===== config.mk =====
export PLATFORM = asap7
export DESIGN_NAME = instr_fetch_unit_flat
export DESIGN_NICKNAME = d
export VERILOG_FILES = /design/src/rtl/instr_fetch_unit_if.sv /design/src/rtl/instr_fetch_unit.sv /design/src/flat_wrapper.sv
export SDC_FILE = /design/constraint.sdc
export NUM_CORES = 1
export LEC_CHECK = 0
export BUFFER_PORTS_ARGS = -buffer_cell BUFx2_ASAP7_75t_R
export CORE_UTILIZATION = 53
export CORNER = BC
export DETAILED_ROUTE_END_ITERATION = 8
export PLACE_DENSITY = 0.87
export SYNTH_ARGS = -nofsm -noshare
export SYNTH_HDL_FRONTEND = slang
export SYNTH_SLANG_ARGS = --single-unit

===== constraint.sdc =====
# times in ps, capacitances in fF
create_clock -name CLK -period 290 [get_ports CLK]
set_input_delay 14.5 -clock CLK [delete_from_list [all_inputs] [get_ports CLK]]
set_output_delay 14.5 -clock CLK [all_outputs]
set_load 0.5 [all_outputs]

===== src/rtl/instr_fetch_unit_if.sv =====
// Instruction memory bus between the fetch unit (master) and instruction memory (slave).
// The fetch unit holds MEM_READ high until the cycle MEM_READY is seen with MEM_DATA valid.
interface instr_fetch_unit_if;
    logic [31:0] MEM_ADDR;
    logic        MEM_READ;
    logic [31:0] MEM_DATA;
    logic        MEM_READY;

    modport master (
        output MEM_ADDR,
        output MEM_READ,
        input  MEM_DATA,
        input  MEM_READY
    );

    modport slave (
        input  MEM_ADDR,
        input  MEM_READ,
        output MEM_DATA,
        output MEM_READY
    );
endinterface


===== src/rtl/instr_fetch_unit.sv =====
// Instruction fetch and field-split stage: PC, memory request FSM and instruction register.
// Optional fetch timeout is enabled by defining FETCH_TIMEOUT_EN.
module instr_fetch_unit #(
    parameter logic [31:0] RESET_PC       = 32'h0000_0000,
    parameter logic [31:0] PC_STEP        = 32'd1,
    parameter int          TIMEOUT_CYCLES = 16
) (
    input  logic                        CLK,
    input  logic                        RST,
    instr_fetch_unit_if.master          mem,
    input  logic                        ADVANCE,
    output logic [5:0]                  OpCode,
    output logic [4:0]                  Rs,
    output logic [4:0]                  Rt,
    output logic [4:0]                  Rd,
    output logic [4:0]                  Shamt,
    output logic [5:0]                  Funct,
    output logic [15:0]                 Imm,
    output logic [31:0]                 PC,
    output logic                        INSTR_VALID,
    output logic                        FETCH_ERR,
    output logic [1:0]                  dbg_state_o
);

    localparam logic [31:0] NOP_WORD = 32'hFC00_0000;
    localparam logic [5:0]  NOP_OP   = 6'h3F;

    typedef enum logic [1:0] {
        S_REQ  = 2'd0,
        S_WAIT = 2'd1,
        S_HOLD = 2'd2,
        S_ERR  = 2'd3
    } state_t;

    state_t      state_q;
    logic [31:0] pc_q;
    logic [31:0] ir_q;
    logic [31:0] mem_addr_q;
    logic        mem_read_q;
    logic        valid_q;

`ifdef FETCH_TIMEOUT_EN
    localparam int TW = $clog2(TIMEOUT_CYCLES + 1);
    localparam logic [TW-1:0] TMR_LAST = TW'(TIMEOUT_CYCLES - 1);
    logic [TW-1:0] tmr_q;
    logic          err_q;
`endif

    // A fetched NOP is never completed by the control unit, so HOLD releases it itself.
    logic hold_release;
    assign hold_release = ADVANCE || (ir_q[31:26] == NOP_OP);

    always_ff @(posedge CLK or negedge RST) begin
        if (!RST) begin
            state_q    <= S_REQ;
            pc_q       <= RESET_PC;
            ir_q       <= NOP_WORD;
            mem_addr_q <= RESET_PC;
            mem_read_q <= 1'b0;
            valid_q    <= 1'b0;
`ifdef FETCH_TIMEOUT_EN
            tmr_q      <= '0;
            err_q      <= 1'b0;
`endif
        end else begin
            case (state_q)
                S_REQ: begin
                    mem_addr_q <= pc_q;
                    mem_read_q <= 1'b1;
                    state_q    <= S_WAIT;
`ifdef FETCH_TIMEOUT_EN
                    tmr_q      <= '0;
`endif
                end
                S_WAIT: begin
                    if (mem.MEM_READY) begin
                        ir_q       <= mem.MEM_DATA;
                        mem_read_q <= 1'b0;
                        valid_q    <= 1'b1;
                        pc_q       <= pc_q + PC_STEP;
                        state_q    <= S_HOLD;
                    end
`ifdef FETCH_TIMEOUT_EN
                    // READY on the final allowed cycle is taken above, ahead of the timeout.
                    else if (tmr_q == TMR_LAST) begin
                        mem_read_q <= 1'b0;
                        err_q      <= 1'b1;
                        state_q    <= S_ERR;
                    end else begin
                        tmr_q <= tmr_q + 1'b1;
                    end
`endif
                end
                S_HOLD: begin
                    if (hold_release) begin
                        ir_q    <= NOP_WORD;
                        valid_q <= 1'b0;
                        state_q <= S_REQ;
                    end
                end
                S_ERR: begin
                    mem_read_q <= 1'b0;
                    ir_q       <= NOP_WORD;
                    valid_q    <= 1'b0;
                end
                default: state_q <= S_REQ;
            endcase
        end
    end

    assign mem.MEM_ADDR = mem_addr_q;
    assign mem.MEM_READ = mem_read_q;

    assign OpCode      = ir_q[31:26];
    assign Rs          = ir_q[25:21];
    assign Rt          = ir_q[20:16];
    assign Rd          = ir_q[15:11];
    assign Shamt       = ir_q[10:6];
    assign Funct       = ir_q[5:0];
    assign Imm         = ir_q[15:0];
    assign PC          = pc_q;
    assign INSTR_VALID = valid_q;
    assign dbg_state_o = state_q;

`ifdef FETCH_TIMEOUT_EN
    assign FETCH_ERR = err_q;
`else
    assign FETCH_ERR = 1'b0;
`endif

endmodule


===== src/flat_wrapper.sv =====
// flat-port wrapper written by rule: the top's interface ports become plain ports
module instr_fetch_unit_flat 
#(
    parameter logic [31:0] RESET_PC       = 32'h0000_0000,
    parameter logic [31:0] PC_STEP        = 32'd1,
    parameter int          TIMEOUT_CYCLES = 16
)
  (CLK, RST, ADVANCE, OpCode, Rs, Rt, Rd, Shamt, Funct, Imm, PC, INSTR_VALID, FETCH_ERR, dbg_state_o, mem_MEM_ADDR, mem_MEM_READ, mem_MEM_DATA, mem_MEM_READY);
  instr_fetch_unit_if mem_i ();
  input  logic CLK;
  input  logic RST;
  input  logic ADVANCE;
  output logic [5:0] OpCode;
  output logic [4:0] Rs;
  output logic [4:0] Rt;
  output logic [4:0] Rd;
  output logic [4:0] Shamt;
  output logic [5:0] Funct;
  output logic [15:0] Imm;
  output logic [31:0] PC;
  output logic INSTR_VALID;
  output logic FETCH_ERR;
  output logic [1:0] dbg_state_o;
  output wire logic [$bits(mem_i.MEM_ADDR)-1:0] mem_MEM_ADDR;
  output wire logic [$bits(mem_i.MEM_READ)-1:0] mem_MEM_READ;
  input wire logic [$bits(mem_i.MEM_DATA)-1:0] mem_MEM_DATA;
  input wire logic [$bits(mem_i.MEM_READY)-1:0] mem_MEM_READY;
  assign mem_MEM_ADDR = mem_i.MEM_ADDR;
  assign mem_MEM_READ = mem_i.MEM_READ;
  assign mem_i.MEM_DATA = mem_MEM_DATA;
  assign mem_i.MEM_READY = mem_MEM_READY;
  instr_fetch_unit #(.RESET_PC(RESET_PC), .PC_STEP(PC_STEP), .TIMEOUT_CYCLES(TIMEOUT_CYCLES)) u_core (.CLK(CLK), .RST(RST), .mem(mem_i), .ADVANCE(ADVANCE), .OpCode(OpCode), .Rs(Rs), .Rt(Rt), .Rd(Rd), .Shamt(Shamt), .Funct(Funct), .Imm(Imm), .PC(PC), .INSTR_VALID(INSTR_VALID), .FETCH_ERR(FETCH_ERR), .dbg_state_o(dbg_state_o));
endmodule

==> out/results.ini, run 1 <==
[sta]
worst_pin_slew_ps = 116.6
setup_slack_ps = 56.44
fin_crit_ps = 233.6
fin_crit_sh = 0.8054
setup_tns_ps = 0
fin_skew_ps = 3.433
final_max_slew_viol_count = 0
grt_setup_unrepaired = no
setup_viol = 0
worst_hold_slack_ps = 1.188
fmax_mhz = 4282
max_slew_margin = 0.6356
hold_viol = 0

[worst_setup_path]
crit_required_ps = 326
critPathLaunchType = flop
critPathCaptureType = flop
worstPathArrival_ps = 270
r2r_cells = 5
cp_max_fo = 5
critPathKind = flop to flop

[place]
dp_hpwl_um = 1052
numPortBuffers = 151
pre_cts_slack_ps = 65.28
placed_area_sq_um = 83.00
place_inst = 745
globalplace.congestion = 0.5641

[cells_and_area]
final_nets = 803
area_growth_pct = 36.68
utilization = 0.7389
layout_commonest_cell = BUFx2
drive_above_1_share = 0.4364
design_area_sq_um = 91.43
final_cells = 852
nFillCells = 537
final_cell_mix = 245 x BUFx2, 109 x INVx1, 100 x DFFASRHQNx1, 100 x TIEHIx1, 33 x NAND2x1
antenna_cells = 0

[clock_tree]
cts_hold_buf = 80
clk_pin_slew_ps = 21
cts_resized = 0
cts_sinks = 100
cts_root_buffer = BUFx4
cts_setup_buffers = 0
htree_levels = 3
clk_latency_ps = 48
cts_tree = done
numCtsBuffers = 9
clock_path_buffers = 2

[floorplanning]
rows = 41
initial_core_util = 0.5406
core_sq_um = 123.7
dieWidth_um = 13.23
die_h_um = 13.23
die_area_sq_um = 175.1
ioPinCount = 153

[synth]
synth.distinct_cells = 27
synth_seq_cells = 100
syn_area_per_cell_sq_um = 0.1527
yosys_warnings = 1
syn_inst = 438
netlist_area_sq_um = 66.89
seq_area_frac_synth = 0.5667

[routing]
drc = 0
avgRoutedWirePerCell_um = 1.908
drt-total-wl_um = 1626
vias = 5409
ant_nets = 0
drt-initial-drc-count = 175
topRoutingLayerUsed = M5
viasPerCell = 6.349
wl_m2_um = 452
wl_m3_um = 853
first_pass_iters = 4
m4_length_um = 201

[grt]
grt_pass1_wl_um = 2479
grt_pass1_vias = 5051
grt_max_degree = 48
grt-ovfl-total = 0
track_usage = 0.1092

[worst_hold_path]
min_path_type = primary input to flop
hold_depth = 4

[pwr]
powerDensity_nw_per_um2 = 19480
p_total_mw = 1.781
power_leakage_nw = 45.27
ir_worst_vdd_mv = 10.23

[job]
max-cap-violations = 0

[status]
outcome = finished clean

routing by layer:
layer | track usage | up-vias
M1 | - | 1933
M2 | 0.2279 | 2802
M3 | 0.2338 | 549
M4 | 0.02631 | 125
M5 | 0.04965 | 0
M6 | 0 | 0
M7 | 0 | -
worst max-delay path, stage by stage, from the launching register on:
cell and delay, ps:
DFFASRHQNx1 58, OR4x1 37, OR3x2 31, OR4x1 37
OR5x1 36, XNOR2x2 21
sequential cells by signal, summed over array words and instances (netlist names):
register	count
u_core.INSTR_VALID	1
u_core.PC	32
u_core.dbg_state_o	2
u_core.ir_q	32
u_core.mem.MEM_ADDR	32
u_core.mem.MEM_READ	1
logic make-up after synthesis:
logic type,after synthesis,share of synthesized area
buffers and inverters,141,0.1064
other,2,0.001308
xor gates and xnor gates,31,0.07541
AOI/OAI and AO/OA,71,0.1181
and+or+nand+nor,93,0.1321
DFF,100,0.5667
final timing paths:
| check | from | end | slack [ps] |
|---|---|---|---|
| worst min-delay path | mem_MEM_DATA[13] | u_core.ir_q[13] | 1 |
| worst max-delay path | u_core.PC[0] | u_core.PC[17] | 56 |
| min in group asynchronous | RST | u_core.ir_q[29] | 3 |
| worst min register to register | u_core.ir_q[26] | u_core.ir_q[26] | 42 |
| worst max register to register | u_core.PC[0] | u_core.PC[17] | 56 |
| max in group asynchronous | RST | u_core.PC[22] | 213 |
synthesized netlist by cell type:
library cell  count  area share
NAND2x1          34       0.044
AOI21x1           2      0.0035
OR4x1            22       0.034
NOR2x1            7      0.0092
OA22x2            1      0.0022
BUFx3             1      0.0013
OA21x2           32       0.049
OR2x2             2      0.0026
AND3x1            2      0.0026
AND2x2            1      0.0013
OR4x2             2      0.0035
OR5x1             5      0.0087
OR3x2             3      0.0046
TIELOx1           1     0.00065
DFFASRHQNx1     100        0.57
XNOR2x2          26       0.062
AO32x1           26       0.045
OR3x1            12       0.016
XNOR2x1           5       0.013
OR2x4             1      0.0017
OR5x2             1      0.0020
BUFx2            31       0.034
NAND2x2           1      0.0022
INVx1           109       0.071
AOI22x1           6       0.013
TIEHIx1           1     0.00065
AO21x1            4      0.0052
layout make-up:
| class | instances | area, sq um | area share |
|---|---|---|---|
| Inverter | 109 | 4.768 | 0.05214 |
| Timing Repair Buffer | 251 | 18.46 | 0.2019 |
| Clock buffer | 13 | 1.575 | 0.01722 |
| Sequential cell | 100 | 37.91 | 0.4146 |
| Multi-Input combinational cell | 195 | 21.84 | 0.2389 |
| Tap cell | 82 | 2.391 | 0.02615 |
| Clock inverter | 1 | 0.07290 | 0.0007973 |
| Tie cell | 101 | 4.418 | 0.04832 |
power by group:
part | internal (mW) | switching [mW] | leakage [nW]
clock network | 0.135 | 0.162 | 1.31
logic | 0.400 | 0.350 | 32.7
registers | 0.624 | 0.111 | 11.3
Note: power is estimated with default switching activity, not from simulation.
==> run 2, diff against run 1 <==
Settings changed: CORE_UTILIZATION 53 to 48, PLACE_DENSITY 0.87 to 0.83.
Clock period 290 ps to 210 ps, I/O delays scaled along.
==> out/results.ini, run 2 (synthesis gave the netlist of run 1 again) <==
[pwr]
powerDensity_nw_per_um2 = 27450
power_leakage_nw = 50.86
ir_worst_vdd_mv = 11.27
p_total_mw = 2.634

[worst_hold_path]
worstHoldStart = ADVANCE
min_path_type = primary input to flop
hold_depth = 5
hold_end = u_core.dbg_state_o[1]

[cells_and_area]
final_nets = 842
seq_area_sq_um = 37.91
drive_above_1_share = 0.4649
final_cell_mix = 255 x BUFx2, 109 x INVx1, 100 x DFFASRHQNx1, 100 x TIEHIx1, 33 x NAND2x1
antenna_cells = 0
nFillCells = 621
layout_commonest_cell = BUFx2
multiInputGateArea_sq_um = 21.84
final_cells = 897
area_growth_pct = 43.44

[grt]
grt_pass1_vias = 5261
track_usage = 0.1008
grt_max_degree = 75
grt_pass1_wl_um = 2500
grt-ovfl-total = 0

[clock_tree]
cts_root_buffer = BUFx4
numCtsBuffers = 9
cts_sinks = 100
clk_latency_ps = 49
htree_levels = 3
cts_resized = 0
clk_pin_slew_ps = 21
cts_tree = done
clock_path_buffers = 2

[sta]
fin_crit_sh = 1.008
fmax_mhz = 4723
worst_hold_slack_ps = 3.666
hold_viol = 0
setup_slack_ps = -1.743
max_slew_margin = 0.6824
fin_skew_ps = 3.657
worst_pin_slew_ps = 101.6
setup_viol = 3
grt_setup_unrepaired = yes
final_max_slew_viol_count = 0
setup_tns_ps = -2.062
fin_crit_ps = 211.7

[worst_setup_path]
cp_max_fo = 5
critPathLaunchType = flop
reg2reg_from = u_core.PC[2]
r2r_slack_ps = -2
worstPathArrival_ps = 247
crit_required_ps = 245
critPathCaptureType = flop
r2r_cells = 5
r2r-end = u_core.PC[29]
critPathKind = flop to flop

[routing]
vias = 5498
drt-total-wl_um = 1586
viasPerCell = 6.129
topRoutingLayerUsed = M5
avgRoutedWirePerCell_um = 1.768
ant_nets = 0
first_pass_iters = 4
m4_length_um = 155
drt-initial-drc-count = 85
wl_m2_um = 480
wl_m3_um = 841
drc = 0

[place]
place_inst = 771
dp_hpwl_um = 1084
numPortBuffers = 151
pre_cts_slack_ps = -4.998
globalplace.congestion = 0.5515

[floorplanning]
die_h_um = 13.81
core_sq_um = 136.7
initial_core_util = 0.4894
ioPinCount = 153
rows = 43
dieWidth_um = 13.81
die_area_sq_um = 190.6

[job]
max-cap-violations = 0

[status]
outcome = finished, violations left
violations = setup timing

[run 2: changes by cell type in the layout (fill, tap and decap cells not counted)]
cell | before | now
BUFx3 | 6 | 30
BUFx2 | 245 | 255
BUFx12 | 1 | 4
BUFx6f | 1 | 4
BUFx24 | 0 | 1
[run 2: worst max-delay path: stages, from the launching register on]
cell         delay (ps)
DFFASRHQNx1          48
OR4x1                31
OR3x2                29
OR4x1                36
OR5x1                41
XNOR2x1              12
[run 2: where the power goes]
group | switching, mW | internal [mW]
Combinational | 0.517 | 0.619
Sequential | 0.127 | 0.862
Clock | 0.232 | 0.276
Total | 0.877 | 1.76
[run 2: final cells by class]
type,instances,area share
Tie cell,101,0.04604
Clock inverter,1,0.0007598
Sequential cell,100,0.3951
Timing Repair Buffer,290,0.2317
Multi-Input combinational cell,195,0.2276
Clock buffer,15,0.02294
Inverter,109,0.04969
Tap cell,86,0.02614
[run 2: what timing repair did]
item                                    CTS  global route
pin swaps                                 5             6
hold buffers                            104             0
setup buffers                             2             4
endpoints found under the setup margin    9             9
hold endpoints to repair                 61             0
[run 2: how the worst max path moves through the flow]
stage | from | to | slack (ps) | cells after the start
6_report | u_core.PC[2] | u_core.PC[29] | -2 | 5
5_1_grt | u_core.PC[1] | u_core.PC[17] | -4 | 5
2_1_floorplan | u_core.PC[0] | u_core.PC[18] | -2 | 5
3_5_place_dp | u_core.PC[8] | u_core.PC[18] | -5 | 5
4_1_cts | u_core.PC[6] | u_core.PC[18] | -0.4 | 5
3_3_place_gp | u_core.PC[8] | u_core.PC[18] | -0.5 | 5
[run 2: metal layers]
metal | vias up | GRT usage
M1 | 2013 | -
M2 | 2945 | 0.2008
M3 | 409 | 0.2175
M4 | 131 | 0.02762
M5 | 0 | 0.04840
M6 | 0 | 0
M7 | - | 0
[run 2: stage by stage]
step,area (sq um),util
after floorplan,71.22,-
after global placement,85.57,0.6261
after global routing,95.95,0.7020
final,95.95,0.7020
after detailed placement,85.57,0.6261
after CTS,95.60,0.6995
==> run 3, diff against run 2 <==
Settings changed: BUFFER_PORTS_ARGS -buffer_cell BUFx2_ASAP7_75t_R to -buffer_cell BUFx4_ASAP7_75t_R.
==> out/results.ini, run 3 (synthesis gave the netlist of run 1 again) <==
[sta]
grt_setup_unrepaired = yes
fin_crit_sh = 0.9911
setup_slack_ps = 1.867
worst_pin_slew_ps = 158.6
max_slew_margin = 0.5045
fmax_mhz = 4805
fin_crit_ps = 208.1
worst_hold_slack_ps = 1.513
final_max_slew_viol_count = 0
hold_viol = 0
setup_tns_ps = 0
setup_viol = 0
fin_skew_ps = 2.955

[pwr]
switching_share = 0.3249
ir_worst_vdd_mv = 10.44
intPower_mw = 1.813
powerDensity_nw_per_um2 = 27230
power_frac_comb = 0.464
power_leakage_nw = 54.99
pwr-share-seq = 0.369
p_clk_frac = 0.167
p_switching_uw = 872.3

[floorplanning]
die_area_sq_um = 190.6
die_h_um = 13.81
core_sq_um = 136.7
rows = 43
ioPinCount = 153
initial_core_util = 0.4894
dieWidth_um = 13.81

[worst_setup_path]
r2r_slack_ps = 2
slowest_delay_ps = 50
worst_path_max_delay_cell = OR5x2
crit_required_ps = 246
crit_top_cell = OR3x1
cp_max_fo = 6
reg2reg_from = u_core.PC[9]
critPathLaunchType = flop
critPathKind = flop to flop
cp_cell_sequence = OR4x1 > OR3x1 > OR5x2 > OR3x1 > XNOR2x2
critPathCaptureType = flop
path_delay_family = simple AND/OR/NAND/NOR gates
worstPathBufferInverterCount = 0
r2r_cells = 5
r2r-end = u_core.PC[18]
worstPathArrival_ps = 244

[clock_tree]
cts_resized = 0
numCtsBuffers = 9
cts_sinks = 100
clk_latency_ps = 49
clock_path_buffers = 2
htree_levels = 3
cts_root_buffer = BUFx4
clk_pin_slew_ps = 20
cts_tree = done

[cells_and_area]
utilization = 0.7215
final_cells = 884
antenna_cells = 0
final_cell_mix = 160 x BUFx4, 109 x INVx1, 100 x DFFASRHQNx1, 100 x TIEHIx1, 95 x BUFx2
final_nets = 830
area_growth_pct = 47.41
nFillCells = 629
layout_commonest_cell = BUFx4
drive_above_1_share = 0.4561

[place]
pre_cts_slack_ps = -5.736
place_inst = 771
dp_hpwl_um = 1131
numPortBuffers = 151
globalplace.congestion = 0.5416

[routing]
ant_nets = 0
vias = 5485
viasPerCell = 6.205
drt-initial-drc-count = 140
drt-total-wl_um = 1713
drc = 0
avgRoutedWirePerCell_um = 1.938
first_pass_iters = 4

[worst_hold_path]
hold_end = u_core.ir_q[31]
hold_depth = 5
min_path_type = primary input to flop
worstHoldStart = mem_MEM_DATA[31]

[grt]
track_usage = 0.1066
grt_max_degree = 49
grt-ovfl-total = 0
grt_pass1_vias = 5179
grt_pass1_wl_um = 2615

[job]
max-cap-violations = 0

[status]
outcome = finished clean

[run 3: cell count changes in the layout (fill, tap and decap cells not counted), sizes merged]
cell and change:
INV -1, BUF -12
[run 3: repair_timing]
item | in CTS | in global routing
hold endpoints to repair | 85 | 18
hold buffers | 75 | 18
setup endpoints to repair | 8 | 7
pin swaps | 3 | 5
setup buffers | 3 | 2
[run 3: area by class of cell]
class                      count  area [sq um]  share of cell area
sequential                   100         37.91              0.3844
tie                          101         4.418             0.04480
multi-input combinational    195         21.84              0.2215
timing repair buffer         278         25.28              0.2564
tap                           86         2.508             0.02543
inverter                     109         4.768             0.04835
clock buffer                  15         1.881             0.01907
[run 3: through the flow]
stage	instance area, sq um	total power, mW
after CTS	97.12	2.659
after global placement	89.51	2.162
final	98.60	2.685
after global routing	98.60	2.773
after detailed placement	89.51	2.181
after floorplan	71.22	1.685
[run 3: worst reg2reg max path, stage by stage, from the launching register on]
cell and delay, ps:
DFFASRHQNx1 45, OR4x1 32, OR3x1 23, OR5x2 50, OR3x1 25, XNOR2x2 21
[run 3: how the worst max path moves through the flow]
stage,startpoint,slack [ps],end,cells after the start
after floorplan,u_core.PC[0],-2,u_core.PC[18],5
after global placement,u_core.PC[8],-0.04,u_core.PC[18],5
after detailed placement,u_core.PC[8],-6,u_core.PC[18],5
after CTS,u_core.PC[2],1,u_core.PC[17],5
after global routing,u_core.PC[1],-3,u_core.PC[17],5
final,u_core.PC[9],2,u_core.PC[18],5
[run 3: metal layers]
metal,routed length (um),global-route usage,part of all wire,vias to the layer above
M1,-,-,-,1987
M2,522,0.2212,0.30,2907
M3,918,0.2279,0.54,454
M4,151,0.02103,0.088,133
M5,120,0.05334,0.070,2
M6,0,0,0,2
M7,0,0,0,-
[run 3: power by group through the flow]
stage               Combinational, mW  Sequential (mW)  Clock [mW]
finish                           1.25            0.990       0.449
floorplan                       0.693            0.992           0
CTS                              1.22            0.988       0.446
global placement                 1.16             1.00           0
global route                     1.30             1.00       0.469
detailed placement               1.17             1.01           0
